<file path="src/rtl/axis_video_pattern_gen.sv">
// AXI4-Stream video test-pattern source with burst, line and frame gaps.
// Optional statistics outputs when PATGEN_STATS_EN is defined.
module axis_video_pattern_gen #(
  parameter int          DATA_W    = 24,
  parameter int          H_ACTIVE  = 640,
  parameter int          V_ACTIVE  = 480,
  parameter int          BURST_LEN = 4,
  parameter int          PIX_GAP   = 3,
  parameter int          LINE_GAP  = 7,
  parameter int          FRAME_GAP = 16,
  parameter logic [31:0] CONST_PIX = 32'h0080_8080
) (
  input  logic              clk,
  input  logic              rstn,
  input  logic              enable,
  input  logic [1:0]        mode,
  input  logic              m_axis_video_tready,
  output logic [DATA_W-1:0] m_axis_video_tdata,
  output logic              m_axis_video_tvalid,
  output logic              m_axis_video_tuser,
  output logic              m_axis_video_tlast,
`ifdef PATGEN_STATS_EN
  output logic [15:0]       frame_cnt,
  output logic [15:0]       line_cnt,
  output logic [31:0]       stall_cnt,
`endif
  output logic              busy
);

  localparam int XW = (H_ACTIVE > 1) ? $clog2(H_ACTIVE) : 1;
  localparam int YW = (V_ACTIVE > 1) ? $clog2(V_ACTIVE) : 1;
  localparam int BW = (BURST_LEN > 1) ? $clog2(BURST_LEN) : 1;
  localparam int FG_LEN = LINE_GAP + FRAME_GAP;
  localparam int G_MAX = (PIX_GAP > FG_LEN) ? PIX_GAP : FG_LEN;
  localparam int GW = (G_MAX > 1) ? $clog2(G_MAX) : 1;

  localparam logic [XW-1:0] X_LAST = XW'(H_ACTIVE - 1);
  localparam logic [YW-1:0] Y_LAST = YW'(V_ACTIVE - 1);
  localparam logic [BW-1:0] B_LAST = BW'(BURST_LEN - 1);
  localparam logic [GW-1:0] PG_LOAD = GW'((PIX_GAP > 0) ? PIX_GAP - 1 : 0);
  localparam logic [GW-1:0] LG_LOAD = GW'((LINE_GAP > 0) ? LINE_GAP - 1 : 0);
  localparam logic [GW-1:0] FG_LOAD = GW'((FG_LEN > 0) ? FG_LEN - 1 : 0);

  typedef enum logic [2:0] {
    IDLE,
    ACTIVE,
    PGAP,
    LGAP,
    FGAP
  } state_t;

  state_t      state;
  logic [XW-1:0] x;
  logic [YW-1:0] y;
  logic [BW-1:0] burst;
  logic [GW-1:0] gap;
  logic [1:0]    mode_q;

  logic          accept;
  logic [XW-1:0] ld_x;
  logic [YW-1:0] ld_y;
  logic [1:0]    ld_m;
  logic [DATA_W-1:0] ld_pix;
  logic          ld_user;
  logic          ld_last;

  function automatic logic [DATA_W-1:0] pix(
    input logic [1:0]    m,
    input logic [XW-1:0] px,
    input logic [YW-1:0] py
  );
    logic [63:0] lin;
    lin = 64'(py) * 64'(H_ACTIVE) + 64'(px);
    unique case (m)
      2'd0:    pix = DATA_W'(lin);
      2'd1:    pix = DATA_W'(px);
      2'd2:    pix = CONST_PIX[DATA_W-1:0];
      default: pix = DATA_W'(py);
    endcase
  endfunction

  assign accept = m_axis_video_tvalid && m_axis_video_tready;

  // Coordinates of the beat that would be presented next if a load happens now
  always_comb begin
    ld_m = mode_q;
    ld_x = x;
    ld_y = y;
    if (state == IDLE || state == FGAP ||
        (accept && x == X_LAST && y == Y_LAST)) begin
      ld_m = mode;
      ld_x = '0;
      ld_y = '0;
    end else if (accept && x == X_LAST) begin
      ld_x = '0;
      ld_y = y + YW'(1);
    end else if (accept) begin
      ld_x = x + XW'(1);
    end
    ld_pix  = pix(ld_m, ld_x, ld_y);
    ld_user = (ld_x == '0) && (ld_y == '0);
    ld_last = (ld_x == X_LAST);
  end

  always_ff @(posedge clk or posedge rstn) begin
    if (rstn) begin
      state               <= IDLE;
      x                   <= '0;
      y                   <= '0;
      burst               <= '0;
      gap                 <= '0;
      mode_q              <= '0;
      busy                <= 1'b0;
      m_axis_video_tdata  <= '0;
      m_axis_video_tvalid <= 1'b0;
      m_axis_video_tuser  <= 1'b0;
      m_axis_video_tlast  <= 1'b0;
`ifdef PATGEN_STATS_EN
      frame_cnt           <= '0;
      line_cnt            <= '0;
      stall_cnt           <= '0;
`endif
    end else begin
`ifdef PATGEN_STATS_EN
      if (m_axis_video_tvalid && !m_axis_video_tready &&
          stall_cnt != 32'hFFFF_FFFF)
        stall_cnt <= stall_cnt + 32'd1;
`endif
      unique case (state)
        IDLE: begin
          if (enable) begin
            state               <= ACTIVE;
            mode_q              <= mode;
            busy                <= 1'b1;
            m_axis_video_tvalid <= 1'b1;
            m_axis_video_tdata  <= ld_pix;
            m_axis_video_tuser  <= ld_user;
            m_axis_video_tlast  <= ld_last;
`ifdef PATGEN_STATS_EN
            line_cnt            <= '0;
`endif
          end
        end
        ACTIVE: begin
          if (m_axis_video_tready) begin
            if (x == X_LAST) begin
              x     <= '0;
              burst <= '0;
`ifdef PATGEN_STATS_EN
              line_cnt <= line_cnt + 16'd1;
`endif
              if (y == Y_LAST) begin
                y <= '0;
`ifdef PATGEN_STATS_EN
                frame_cnt <= frame_cnt + 16'd1;
`endif
                if (FG_LEN > 0) begin
                  state               <= FGAP;
                  gap                 <= FG_LOAD;
                  m_axis_video_tvalid <= 1'b0;
                  m_axis_video_tuser  <= 1'b0;
                  m_axis_video_tlast  <= 1'b0;
                end else if (enable) begin
                  mode_q              <= mode;
                  m_axis_video_tdata  <= ld_pix;
                  m_axis_video_tuser  <= ld_user;
                  m_axis_video_tlast  <= ld_last;
`ifdef PATGEN_STATS_EN
                  line_cnt            <= '0;
`endif
                end else begin
                  state               <= IDLE;
                  busy                <= 1'b0;
                  m_axis_video_tvalid <= 1'b0;
                  m_axis_video_tuser  <= 1'b0;
                  m_axis_video_tlast  <= 1'b0;
                end
              end else begin
                y <= y + YW'(1);
                if (LINE_GAP > 0) begin
                  state               <= LGAP;
                  gap                 <= LG_LOAD;
                  m_axis_video_tvalid <= 1'b0;
                  m_axis_video_tuser  <= 1'b0;
                  m_axis_video_tlast  <= 1'b0;
                end else begin
                  m_axis_video_tdata  <= ld_pix;
                  m_axis_video_tuser  <= ld_user;
                  m_axis_video_tlast  <= ld_last;
                end
              end
            end else begin
              x <= x + XW'(1);
              if (burst == B_LAST) begin
                burst <= '0;
                if (PIX_GAP > 0) begin
                  state               <= PGAP;
                  gap                 <= PG_LOAD;
                  m_axis_video_tvalid <= 1'b0;
                  m_axis_video_tuser  <= 1'b0;
                  m_axis_video_tlast  <= 1'b0;
                end else begin
                  m_axis_video_tdata  <= ld_pix;
                  m_axis_video_tuser  <= ld_user;
                  m_axis_video_tlast  <= ld_last;
                end
              end else begin
                burst               <= burst + BW'(1);
                m_axis_video_tdata  <= ld_pix;
                m_axis_video_tuser  <= ld_user;
                m_axis_video_tlast  <= ld_last;
              end
            end
          end
        end
        PGAP, LGAP: begin
          if (gap == '0) begin
            state               <= ACTIVE;
            m_axis_video_tvalid <= 1'b1;
            m_axis_video_tdata  <= ld_pix;
            m_axis_video_tuser  <= ld_user;
            m_axis_video_tlast  <= ld_last;
          end else begin
            gap <= gap - GW'(1);
          end
        end
        FGAP: begin
          if (gap != '0) begin
            gap <= gap - GW'(1);
          end else if (enable) begin
            state               <= ACTIVE;
            mode_q              <= mode;
            m_axis_video_tvalid <= 1'b1;
            m_axis_video_tdata  <= ld_pix;
            m_axis_video_tuser  <= ld_user;
            m_axis_video_tlast  <= ld_last;
`ifdef PATGEN_STATS_EN
            line_cnt            <= '0;
`endif
          end else begin
            state <= IDLE;
            busy  <= 1'b0;
          end
        end
        default: state <= IDLE;
      endcase
    end
  end

endmodule

</file>
<file path="config.mk">
export PLATFORM = asap7
export DESIGN_NAME = axis_video_pattern_gen
export DESIGN_NICKNAME = d
export VERILOG_FILES = /design/src/rtl/axis_video_pattern_gen.sv
export SDC_FILE = /design/constraint.sdc
export NUM_CORES = 1
export LEC_CHECK = 0
export ABC_AREA = 0
export BUFFER_PORTS_ARGS = -buffer_cell BUFx4_ASAP7_75t_R
export CAP_MARGIN = 25
export CORE_MARGIN = 1
export CORE_UTILIZATION = 56
export CORNER = TC
export CTS_CLUSTER_SIZE = 30
export DETAILED_ROUTE_END_ITERATION = 8
export HOLD_SLACK_MARGIN = 6.0
export PLACE_DENSITY = 0.79
export SETUP_SLACK_MARGIN = 20.0
export SYNTH_ARGS = -nofsm -noshare
export SYNTH_HDL_FRONTEND = slang
export SYNTH_SLANG_ARGS = --single-unit
</file>
<file path="constraint.sdc">
# times in ps, capacitances in fF
create_clock -name clk -period 615 [get_ports clk]
set_input_delay 0 -clock clk [delete_from_list [all_inputs] [get_ports clk]]
set_output_delay 0 -clock clk [all_outputs]
set_load 1 [all_outputs]
</file>
==> results of run 1 <==
==> cells by family (layout without fill, tap and decap cells) <==
| group | count (synthesis) | count (layout) | synth area share, % |
|---|---|---|---|
| other cells | 2 | 59 | 0.123 |
| compound gates | 160 | 160 | 28.0 |
| simple gates | 198 | 198 | 26.6 |
| xor+xnor | 29 | 29 | 6.58 |
| fa+ha+maj | 5 | 5 | 1.25 |
| buf+inv | 90 | 134 | 8.18 |
| flops | 55 | 55 | 29.2 |
==> power groups by stage <==
| stage | clock (uW) | sequential (uW) | combinational (uW) |
|---|---|---|---|
| 4_1_cts | 54.8 | 182 | 474 |
| 5_1_grt | 57.8 | 185 | 503 |
| 3_3_place_gp | 0 | 184 | 463 |
| 3_5_place_dp | 0 | 186 | 469 |
| 2_1_floorplan | 0 | 180 | 407 |
| 6_report | 53.8 | 182 | 481 |
==> flip-flops by register name, summed over array words and instances (netlist names) <==
| signal | cells |
|---|---|
| burst | 2 |
| x | 10 |
| m_axis_video_tvalid | 1 |
| state | 3 |
| mode_q | 2 |
| m_axis_video_tlast | 1 |
| m_axis_video_tuser | 1 |
| gap | 5 |
| y | 9 |
| m_axis_video_tdata | 20 |
| busy | 1 |
==> worst max path at each step <==
stage | end | cells past startpoint
2_1_floorplan | m_axis_video_tdata[17]$_DFFE_PP0P_ | 18
3_3_place_gp | m_axis_video_tdata[17]$_DFFE_PP0P_ | 15
3_5_place_dp | m_axis_video_tdata[17]$_DFFE_PP0P_ | 15
4_1_cts | m_axis_video_tdata[17]$_DFFE_PP0P_ | 15
5_1_grt | m_axis_video_tdata[17]$_DFFE_PP0P_ | 15
6_report | m_axis_video_tdata[17]$_DFFE_PP0P_ | 15
==> stage by stage <==
| step | hold WS (ps) | area (sq um) |
|---|---|---|
| 4_1_cts | 8.01 | 79.5 |
| 2_1_floorplan | 7.74 | 73.9 |
| 3_5_place_dp | 36.7 | 77.7 |
| 5_1_grt | 7.53 | 80.2 |
| 6_report | 7.68 | 80.2 |
| 3_3_place_gp | 36.8 | 77.7 |
==> cell type report <==
cell class	count	area (sq um)	share of cell area, %
tap	82	2.39	2.98
tie	59	2.58	3.22
clock buffer	6	0.583	0.728
multi-input combinational	392	44.9	56.0
sequential	55	20.8	26.0
inverter	60	2.64	3.29
clock inverter	2	0.204	0.255
timing repair buffer	66	6.02	7.51
==> synth_stat cells, types with 11 or more instances <==
cell type,count
INVx1,60
DFFASRHQNx1,55
AND2x2,35
AO21x1,33
OA21x2,31
NAND2x1,29
NOR2x1,28
OR3x1,25
AND3x1,21
XNOR2x2,18
OAI21x1,17
BUFx2,15
AO32x1,12
AOI21x1,12
OR2x2,11
==> per-layer routing <==
metal / vias up / share of wire [%] / track usage, %
M2: 2994 / 36 / 22.6
M7: - / 0 / 0
M5: 0 / 1.1 / 1.44
M6: 0 / 0 / 0
M1: 2056 / - / -
M4: 19 / 9.0 / 2.28
M3: 330 / 54 / 21.7
==> what timing repair did <==
| action | in CTS | in global routing |
|---|---|---|
| endpoints found under the setup margin | 1 | 2 |
| setup buffers | 1 | 5 |
| cloned | 0 | 0 |
| hold buffers | 12 | 0 |
| pin swaps | 1 | 10 |
| gates resized for setup | 1 | 5 |
| endpoints found under the hold margin | 54 | 0 |
==> cell usage in the layout (no fill, tap or decap), types with 9 or more instances in the layout <==
cell | netlist | final
DFFASRHQNx1 | 55 | 55
BUFx2 | 15 | 13
TIEHIx1 | 1 | 55
OA21x2 | 31 | 31
AO32x1 | 12 | 12
OR2x2 | 11 | 10
OAI21x1 | 17 | 17
BUFx3 | 3 | 25
NAND2x1 | 29 | 29
AO21x1 | 33 | 32
AOI21x1 | 12 | 12
NOR2x1 | 28 | 26
AND3x1 | 21 | 21
INVx1 | 60 | 59
BUFx4 | 1 | 34
AND2x2 | 35 | 33
AND4x1 | 9 | 9
OR3x1 | 25 | 25
XNOR2x2 | 18 | 18
AND5x1 | 9 | 9
==> worst min-delay path, cell delays in order <==
cell	delay, ps
BUFx2	13
BUFx4	23
OAI21x1	16
AND3x1	19
AO21x1	17
==> flow_summary.yaml, run 1 <==
critical_path:
  slowest_delay_ps: 72
  rr_endpoint: "m_axis_video_tdata[17]$_DFFE_PP0P_"
  crit_fanout: 6
  end_kind: "register"
  worstPathRequired_ps: 658
  reg2reg_depth: 15
  rrSetupSlack_ps: 32
  critPathBufInv: 1
  r2r_start: "x[0]$_DFFE_PP0P_"
  crit_slowest_cell: "OR5x2"
  worstSetupPathType: "reg -> reg"
  crit_chain: "OR5x2 > OR4x2 > OA31x2 > AO21x1 > AO22x2 > AND2x4 > FAx1 > INVx1 > XNOR2x2 > XNOR2x1 > AND4x1 > AND3x1 > AND2x2 > AO211x2 > AO32x2"
  crit_start: "x[0]$_DFFE_PP0P_"
  crit_family: "simple AND/OR/NAND/NOR gates"
  start_kind: "register"
  cp_data_arrival_time_ps: 626
placement:
  dpl.hpwl_um: 1120
  port_buffers: 29
  gp_congestion: 0.586
  post-place-cells: 696
  post-place-ws_ps: 16.3
floorplanning:
  fp-row-count: 41
  dieArea_sq_um: 176
  start_util_pct: 57.3
  die_x_um: 13.3
  die_y_um: 13.3
  coreArea_sq_um: 124
  ios: 34
sta:
  fin_ws_ps: 31.8
  fin_skew_ps: 5.60
  hold_viol_final: 0
  timing.fmax_ghz: 1.71
  setup_tns_ps: 0
  finalCritPeriodShare_pct: 94.8
  setup_viol: 0
  tightest_slew_ps: 241
  rsz0062_at_grt: "true"
  relSlewSlack_pct: 24.8
  maxSlewViolCount: 0
  fin_crit_ps: 583
logic_synthesis:
  ys.flop_type: "DFFASRHQNx1"
  ys_seq_area_share_pct: 29.2
  synth-seq-cells: 55
  syn_inst: 539
  synth_top_area_cell: "DFFASRHQNx1"
  synth.distinct_cells: 53
  mappedNetlistArea_sq_um: 71.3
  async_reset_ff_share_pct: 100
  yosysTopAreaCellShare_pct: 29.2
  synth.area.top_cells: "DFFASRHQNx1, OA21x2, AND2x2"
  ys_warn_count: 1
  avgSynthCellArea_sq_um: 0.132
routing:
  drt_wl_total_um: 1420
  wl_per_cell_um: 1.96
  dr.pass1.iters: 4
  wl_m2_um: 511
  vias_per_cell: 7.48
  vias: 5399
  routed-wl-m4_um: 127
  wl_m3_um: 761
  initialDrtViolationCount: 122
  ant_nets: 0
  drcViolationCount: 0
finish:
  final_nets: 648
  syn_to_final_growth_pct: 12.4
  fin_cells: 722
  num-fill-cells: 673
  antennaDiodeCount: 0
  drive_above_1_share_pct: 35.3
  utilization_pct: 64.5
global_route:
  grt_pass1_vias: 4874
  grt_use_total_pct: 9.88
  overflow: 0
  grt_pass1_wl_um: 2330
  grt_max_degree: 56
status:
  status: "complete, no violations"
clock_network:
  clock_latency_ps: 63
  cts_sinks: 55
  numCtsBuffers: 5
  htree_num_levels: 2
  clk_pin_slew_ps: 32
  cts_tree: "done"
  cts_root_buf: "BUFx4"
  clockBufferDepth: 2
pwr:
  combPwrFrac_pct: 67.1
  power_density_nw_per_um2: 8950
  pwr-share-seq_pct: 25.4
  vdd_drop_max_mv: 7.36
  internal-power_uw: 400
  sw_frac_of_total_pct: 44.2
  power.switching_uw: 317
  fin_total_pwr_uw: 717
  p_leak_uw: 0.0650
  pwr-share-clk_pct: 7.5
hold_path:
  worstHoldPathCells: 5
  holdCritStartpoint: "mode[0]"
  hold_class: "in -> reg"
  min_delay_worst_endpoint: "m_axis_video_tdata[23]$_DFFE_PP0P_"
flow_run:
  maxCapViolCount: 0
(Power assumes the default switching activity.)
==> run 2: changes to the inputs <==
--- a/config.mk
+++ b/config.mk
@@ -11,6 +11,7 @@
 export CORE_MARGIN = 1
 export CORE_UTILIZATION = 56
 export CORNER = TC
+export CTS_BUF_LIST = BUFx16f_ASAP7_75t_R
 export CTS_CLUSTER_SIZE = 30
 export DETAILED_ROUTE_END_ITERATION = 8
 export HOLD_SLACK_MARGIN = 6.0
==> flow_summary.yaml, run 2 (synthesized netlist as in run 1, its figures left out) <==
status:
  status: "complete, no violations"
sta:
  finalCritPeriodShare_pct: 94.6
  fin_crit_ps: 582
  setup_viol: 0
  relSlewSlack_pct: 24.8
  setup_tns_ps: 0
  tightest_slew_ps: 241
  fin_skew_ps: 3.81
  hold_viol_final: 0
  timing.fmax_ghz: 1.72
  rsz0062_at_grt: "false"
  maxSlewViolCount: 0
clock_network:
  cts_sinks: 55
  cts_root_buf: "BUFx16f"
  clockBufferDepth: 2
  numCtsBuffers: 5
  htree_num_levels: 2
  clk_pin_slew_ps: 13
  cts_tree: "done"
  clock_latency_ps: 43
global_route:
  grt_use_total_pct: 9.78
  grt_pass1_wl_um: 2320
  overflow: 0
  grt_pass1_vias: 4833
  grt_max_degree: 56
finish:
  final_nets: 637
  largest_register: "m_axis_video_tdata"
  syn_to_final_growth_pct: 12.7
  final_cell_mix: "INVx1, DFFASRHQNx1, TIEHIx1"
  final_common_cell: "INVx1"
  layout.cell_area.non_filler_sq_um: 80.3
  largest_register_ffs: 20
  num-fill-cells: 661
  antennaDiodeCount: 0
  drive_above_1_share_pct: 34.0
  reg_top3: "m_axis_video_tdata: 20 flops, x: 10 flops, y: 9 flops"
hold_path:
  holdCritStartpoint: "mode[1]"
  hold_class: "in -> reg"
pwr:
  p_leak_uw: 0.0658
  power.switching_uw: 322
  internal-power_uw: 438
  sw_frac_of_total_pct: 42.3
  combPwrFrac_pct: 62.7
  power_density_nw_per_um2: 9460
  vdd_drop_max_mv: 7.43
  pwr-share-seq_pct: 24.2
  pwr-share-clk_pct: 13.1
  fin_total_pwr_uw: 760
critical_path:
  rrSetupSlack_ps: 33
  cp_common_cell: "AND2x2"
  worstPathRequired_ps: 638
  start_kind: "register"
  slowest_delay_ps: 72
  r2r_start: "x[0]$_DFFE_PP0P_"
  crit_slowest_cell: "OR5x2"
  worstSetupPathType: "reg -> reg"
  end_kind: "register"
  crit_fanout: 6
  cp_data_arrival_time_ps: 604
  crit_start: "x[0]$_DFFE_PP0P_"
  crit_chain: "OR5x2 > OR4x2 > OA31x2 > AO21x1 > AO22x2 > AND2x2 > FAx1 > INVx1 > XNOR2x2 > XNOR2x1 > AND4x1 > AND3x1 > AND2x2 > AO211x2 > AO32x2"
placement:
  port_buffers: 29
  post_dp_cell_area_sq_um: 77.7
  dpl.hpwl_um: 1120
  gp_congestion: 0.586
floorplanning:
  start_util_pct: 57.3
  fp-row-count: 41
  die_y_um: 13.3
  coreArea_sq_um: 124
  ios: 34
  dieArea_sq_um: 176
  die_x_um: 13.3
routing:
  highest_layer: "M5"
  vias_per_cell: 7.51
  dr.pass1.iters: 4
  drt_wl_total_um: 1410
  initialDrtViolationCount: 111
  routed-wl-m4_um: 118
  ant_nets: 0
  wl_m2_um: 515
  vias: 5342
  drcViolationCount: 0
  wl_m3_um: 752
  wl_per_cell_um: 1.98
flow_run:
  maxCapViolCount: 0
[run 2: cell types whose count changed in the layout (fill, tap and decap cells not counted)]
cell     change
INVx1        +1
AND2x4       -1
BUFx4        -5
AND2x2       +1
BUFx16f      +5
BUFx2       -10
BUFx3        -2
[run 2: cell type report]
| type | instances | area, sq um | area share [%] |
|---|---|---|---|
| multi-input cells | 392 | 44.8 | 55.8 |
| inverters | 60 | 2.64 | 3.28 |
| tie cells | 59 | 2.58 | 3.21 |
| clock buffers | 5 | 1.60 | 2.00 |
| repair buffers | 55 | 5.19 | 6.46 |
| clock inverters | 3 | 0.248 | 0.309 |
| well taps | 82 | 2.39 | 2.98 |
| flip-flops and latches | 55 | 20.8 | 26.0 |
[run 2: critical path, delay by kind of cell, from the launching register on]
| family | cells | cell delay, ps |
|---|---|---|
| AO/OA/AOI/OAI | 5 | 149 |
| XOR/XNOR | 2 | 59 |
| adder cells (fa/ha/maj) | 1 | 21 |
| buffers and inverters | 1 | 19 |
| flip-flops | 1 | 60 |
| AND/OR/NAND/NOR | 6 | 252 |
[run 2: worst paths after layout]
kind | to | cells past startpoint
hold reg to reg | m_axis_video_tdata[9]$_DFFE_PP0P_ | 1
hold / removal | mode_q[1]$_DFFE_PP0P_ | 3
setup / recovery | m_axis_video_tdata[17]$_DFFE_PP0P_ | 15
max in group asynchronous | y[6]$_DFFE_PP0P_ | 2
setup reg to reg | m_axis_video_tdata[17]$_DFFE_PP0P_ | 15
min in group asynchronous | m_axis_video_tdata[0]$_DFFE_PP0P_ | 2
[run 2: what timing repair did]
item                                   in CTS  in global routing
setup buffers                               0                  4
endpoints found under the hold margin       3                  0
setup endpoints to repair                   1                  2
pin swaps                                   0                  7
hold buffers                                3                  0
gates resized for setup                     1                  4
[run 2: through the flow]
stage	hold slack [ps]	cells	worst slack, ps	utilization (%)
floorplan	7.74	596	18.7	-
global placement	36.8	696	27.5	62.5
detailed placement	36.7	696	16.3	62.5
CTS	7.74	707	23.5	64.2
global route	9.10	711	19.8	64.6
finish	8.60	711	33.4	64.6
[run 2: power by group through the flow]
| stage | registers [uW] | logic (uW) | clock network, uW |
|---|---|---|---|
| 3_3_place_gp | 184 | 463 | 0 |
| 2_1_floorplan | 180 | 407 | 0 |
| 6_report | 184 | 477 | 99.5 |
| 3_5_place_dp | 186 | 469 | 0 |
| 4_1_cts | 184 | 470 | 101 |
| 5_1_grt | 186 | 498 | 103 |
[run 2: per-layer routing]
layer,up-vias,GRT usage [%]
M7,-,0
M5,0,1.86
M2,2950,22.7
M4,28,1.54
M6,0,0
M1,2035,-
M3,329,21.4
==> run 3: changes to the inputs <==
--- a/config.mk
+++ b/config.mk
@@ -5,7 +5,7 @@
 export SDC_FILE = /design/constraint.sdc
 export NUM_CORES = 1
 export LEC_CHECK = 0
-export ABC_AREA = 0
+export ABC_AREA = 1
 export BUFFER_PORTS_ARGS = -buffer_cell BUFx4_ASAP7_75t_R
 export CAP_MARGIN = 25
 export CORE_MARGIN = 1
==> flow_summary.yaml, run 3 <==
status:
  status: "complete, no violations"
routing:
  drt_wl_total_um: 1440
  dr.pass1.iters: 4
  ant_nets: 0
  initialDrtViolationCount: 85
  vias: 5539
  wl_per_cell_um: 1.77
  vias_per_cell: 6.81
  drcViolationCount: 0
clock_network:
  htree_num_levels: 2
  clockBufferDepth: 2
  clock_latency_ps: 44
  cts_tree: "done"
  numCtsBuffers: 5
  cts_sinks: 55
  cts_root_buf: "BUFx16f"
  clk_pin_slew_ps: 15
  cts.repair.resized: 0
global_route:
  grt_pass1_vias: 5075
  grt_pass1_wl_um: 2410
  grt_max_degree: 56
  overflow: 0
  grt_use_total_pct: 9.57
finish:
  fin_cells: 813
  final_nets: 735
  syn_to_final_growth_pct: 12.3
  final_common_cell: "INVx1"
  drive_above_1_share_pct: 22.6
  largest_register: "m_axis_video_tdata"
  largest_register_ffs: 20
  antennaDiodeCount: 0
  num-fill-cells: 689
  final_cell_mix: "INVx1, NOR2x1, NAND2x1"
  reg_top3: "m_axis_video_tdata: 20 flops, x: 10 flops, y: 9 flops"
placement:
  dpl.hpwl_um: 1170
  port_buffers: 29
  post-place-cells: 796
  gp_congestion: 0.552
critical_path:
  start_kind: "register"
  worstSetupPathType: "reg -> reg"
  worstPathRequired_ps: 638
  cp_data_arrival_time_ps: 586
  end_kind: "register"
  crit_fanout: 8
sta:
  timing.fmax_ghz: 1.78
  fin_skew_ps: 4.13
  setup_viol: 0
  relSlewSlack_pct: 23.5
  maxSlewViolCount: 0
  setup_tns_ps: 0
  hold_viol_final: 0
  finalCritPeriodShare_pct: 91.5
  fin_crit_ps: 563
  hold_ws_ps: 17.9
  rsz0062_at_grt: "false"
  tightest_slew_ps: 245
logic_synthesis:
  synth-seq-cells: 55
  ys_warn_count: 1
  synth.distinct_cells: 43
  avgSynthCellArea_sq_um: 0.122
  mappedNetlistArea_sq_um: 77.6
  synth.area.top_cells: "DFFASRHQNx1, NOR2x1, NAND2x1"
  syn_inst: 635
  synth_top_area_cell: "DFFASRHQNx1"
  yosysTopAreaCellShare_pct: 26.9
  ys_seq_area_share_pct: 26.9
  async_reset_ff_share_pct: 100
  ys.flop_type: "DFFASRHQNx1"
  netlist_top_cells_count: "INVx1, NOR2x1, NAND2x1"
  synth_most_common_cell: "INVx1"
pwr:
  power_density_nw_per_um2: 7490
  p_leak_uw: 0.0691
  fin_total_pwr_uw: 653
  vdd_drop_max_mv: 2.65
floorplanning:
  dieArea_sq_um: 190
  ios: 34
  die_y_um: 13.8
  die_x_um: 13.8
  fp-row-count: 43
  start_util_pct: 57.1
  coreArea_sq_um: 136
flow_run:
  maxCapViolCount: 0
hold_path:
  hold_class: "in -> reg"
[run 3: final cells by class]
| type | instances | area [sq um] | share of cell area, % |
|---|---|---|---|
| Sequential cell | 55 | 20.8 | 23.9 |
| Multi-Input combinational cell | 450 | 49.8 | 57.2 |
| Tap cell | 86 | 2.51 | 2.88 |
| Clock buffer | 5 | 1.60 | 1.84 |
| Timing Repair Buffer | 50 | 4.78 | 5.49 |
| Tie cell | 59 | 2.58 | 2.96 |
| Clock inverter | 3 | 0.233 | 0.268 |
| Inverter | 105 | 4.78 | 5.49 |
[run 3: cells by family after synthesis]
kind of cell / Yosys count / synth area share, %
simple gates: 255 / 34.4
compound gates: 166 / 23.6
buf+inv: 128 / 8.83
flops: 55 / 26.9
xor+xnor: 26 / 5.41
fa+ha+maj: 3 / 0.789
other cells: 2 / 0.113
[run 3: final timing paths]
check	slack (ps)	startpoint	endpoint	cells after the start
max	52	x[1]$_DFFE_PP0P_	m_axis_video_tdata[17]$_DFFE_PP0P_	17
min	18	enable	busy$_DFFE_PP0P_	4
max reg2reg	52	x[1]$_DFFE_PP0P_	m_axis_video_tdata[17]$_DFFE_PP0P_	17
min reg2reg	56	gap[4]$_DFFE_PP0P_	gap[4]$_DFFE_PP0P_	1
max in group asynchronous	541	rstn	m_axis_video_tdata[16]$_DFFE_PP0P_	2
min in group asynchronous	20	rstn	x[6]$_DFFE_PP0P_	2
[run 3: what timing repair did]
action                                  4_1_cts  5_1_grt
hold buffers                                  5        0
endpoints found under the hold margin         3        0
setup buffers                                 0        4
endpoints found under the setup margin        0        3
[run 3: power by group]
group	switching, uW	leakage (uW)	total [uW]	internal, uW
combinational	215	0.0575	393	178
clock	41.5	0.00281	99.9	58.4
sequential	25.7	0.00880	160	134
total	282	0.0691	653	371
[run 3: layer usage]
layer / vias up / share of wire (%) / GRT usage, % / wire length (um)
M7: - / 0 / 0 / 0
M2: 3065 / 37 / 21.6 / 532
M6: 0 / 0 / 0 / 0
M4: 32 / 8.0 / 1.97 / 115
M3: 270 / 53 / 20.8 / 769
M5: 0 / 1.7 / 1.84 / 25
M1: 2172 / - / - / -
[run 3: per-stage QoR]
step | utilization, % | worst slack, ps | instance area (sq um)
floorplan | - | 76.6 | 80.1
global placement | 62.2 | 50.8 | 84.6
detailed placement | 62.2 | 34.6 | 84.6
CTS | 63.8 | 36.2 | 86.8
global route | 64.1 | 25.1 | 87.2
finish | 64.1 | 52.3 | 87.2
[run 3: critical path: stages, from the launching register on]
cell and delay (ps):
DFFASRHQNx1 75, NOR2x2 36, NAND2x2 33, NOR2x2 21, NAND3x2 35, NOR2x1 28, OAI21x1 30, NOR2x2 29
NOR2x2 20, FAx1 61, INVx1 19, NAND3x1 26, NOR2x1 26, NAND2x2 24, NOR2x2 18, NAND2x2 22
NOR3x1 17, OAI21x1 15
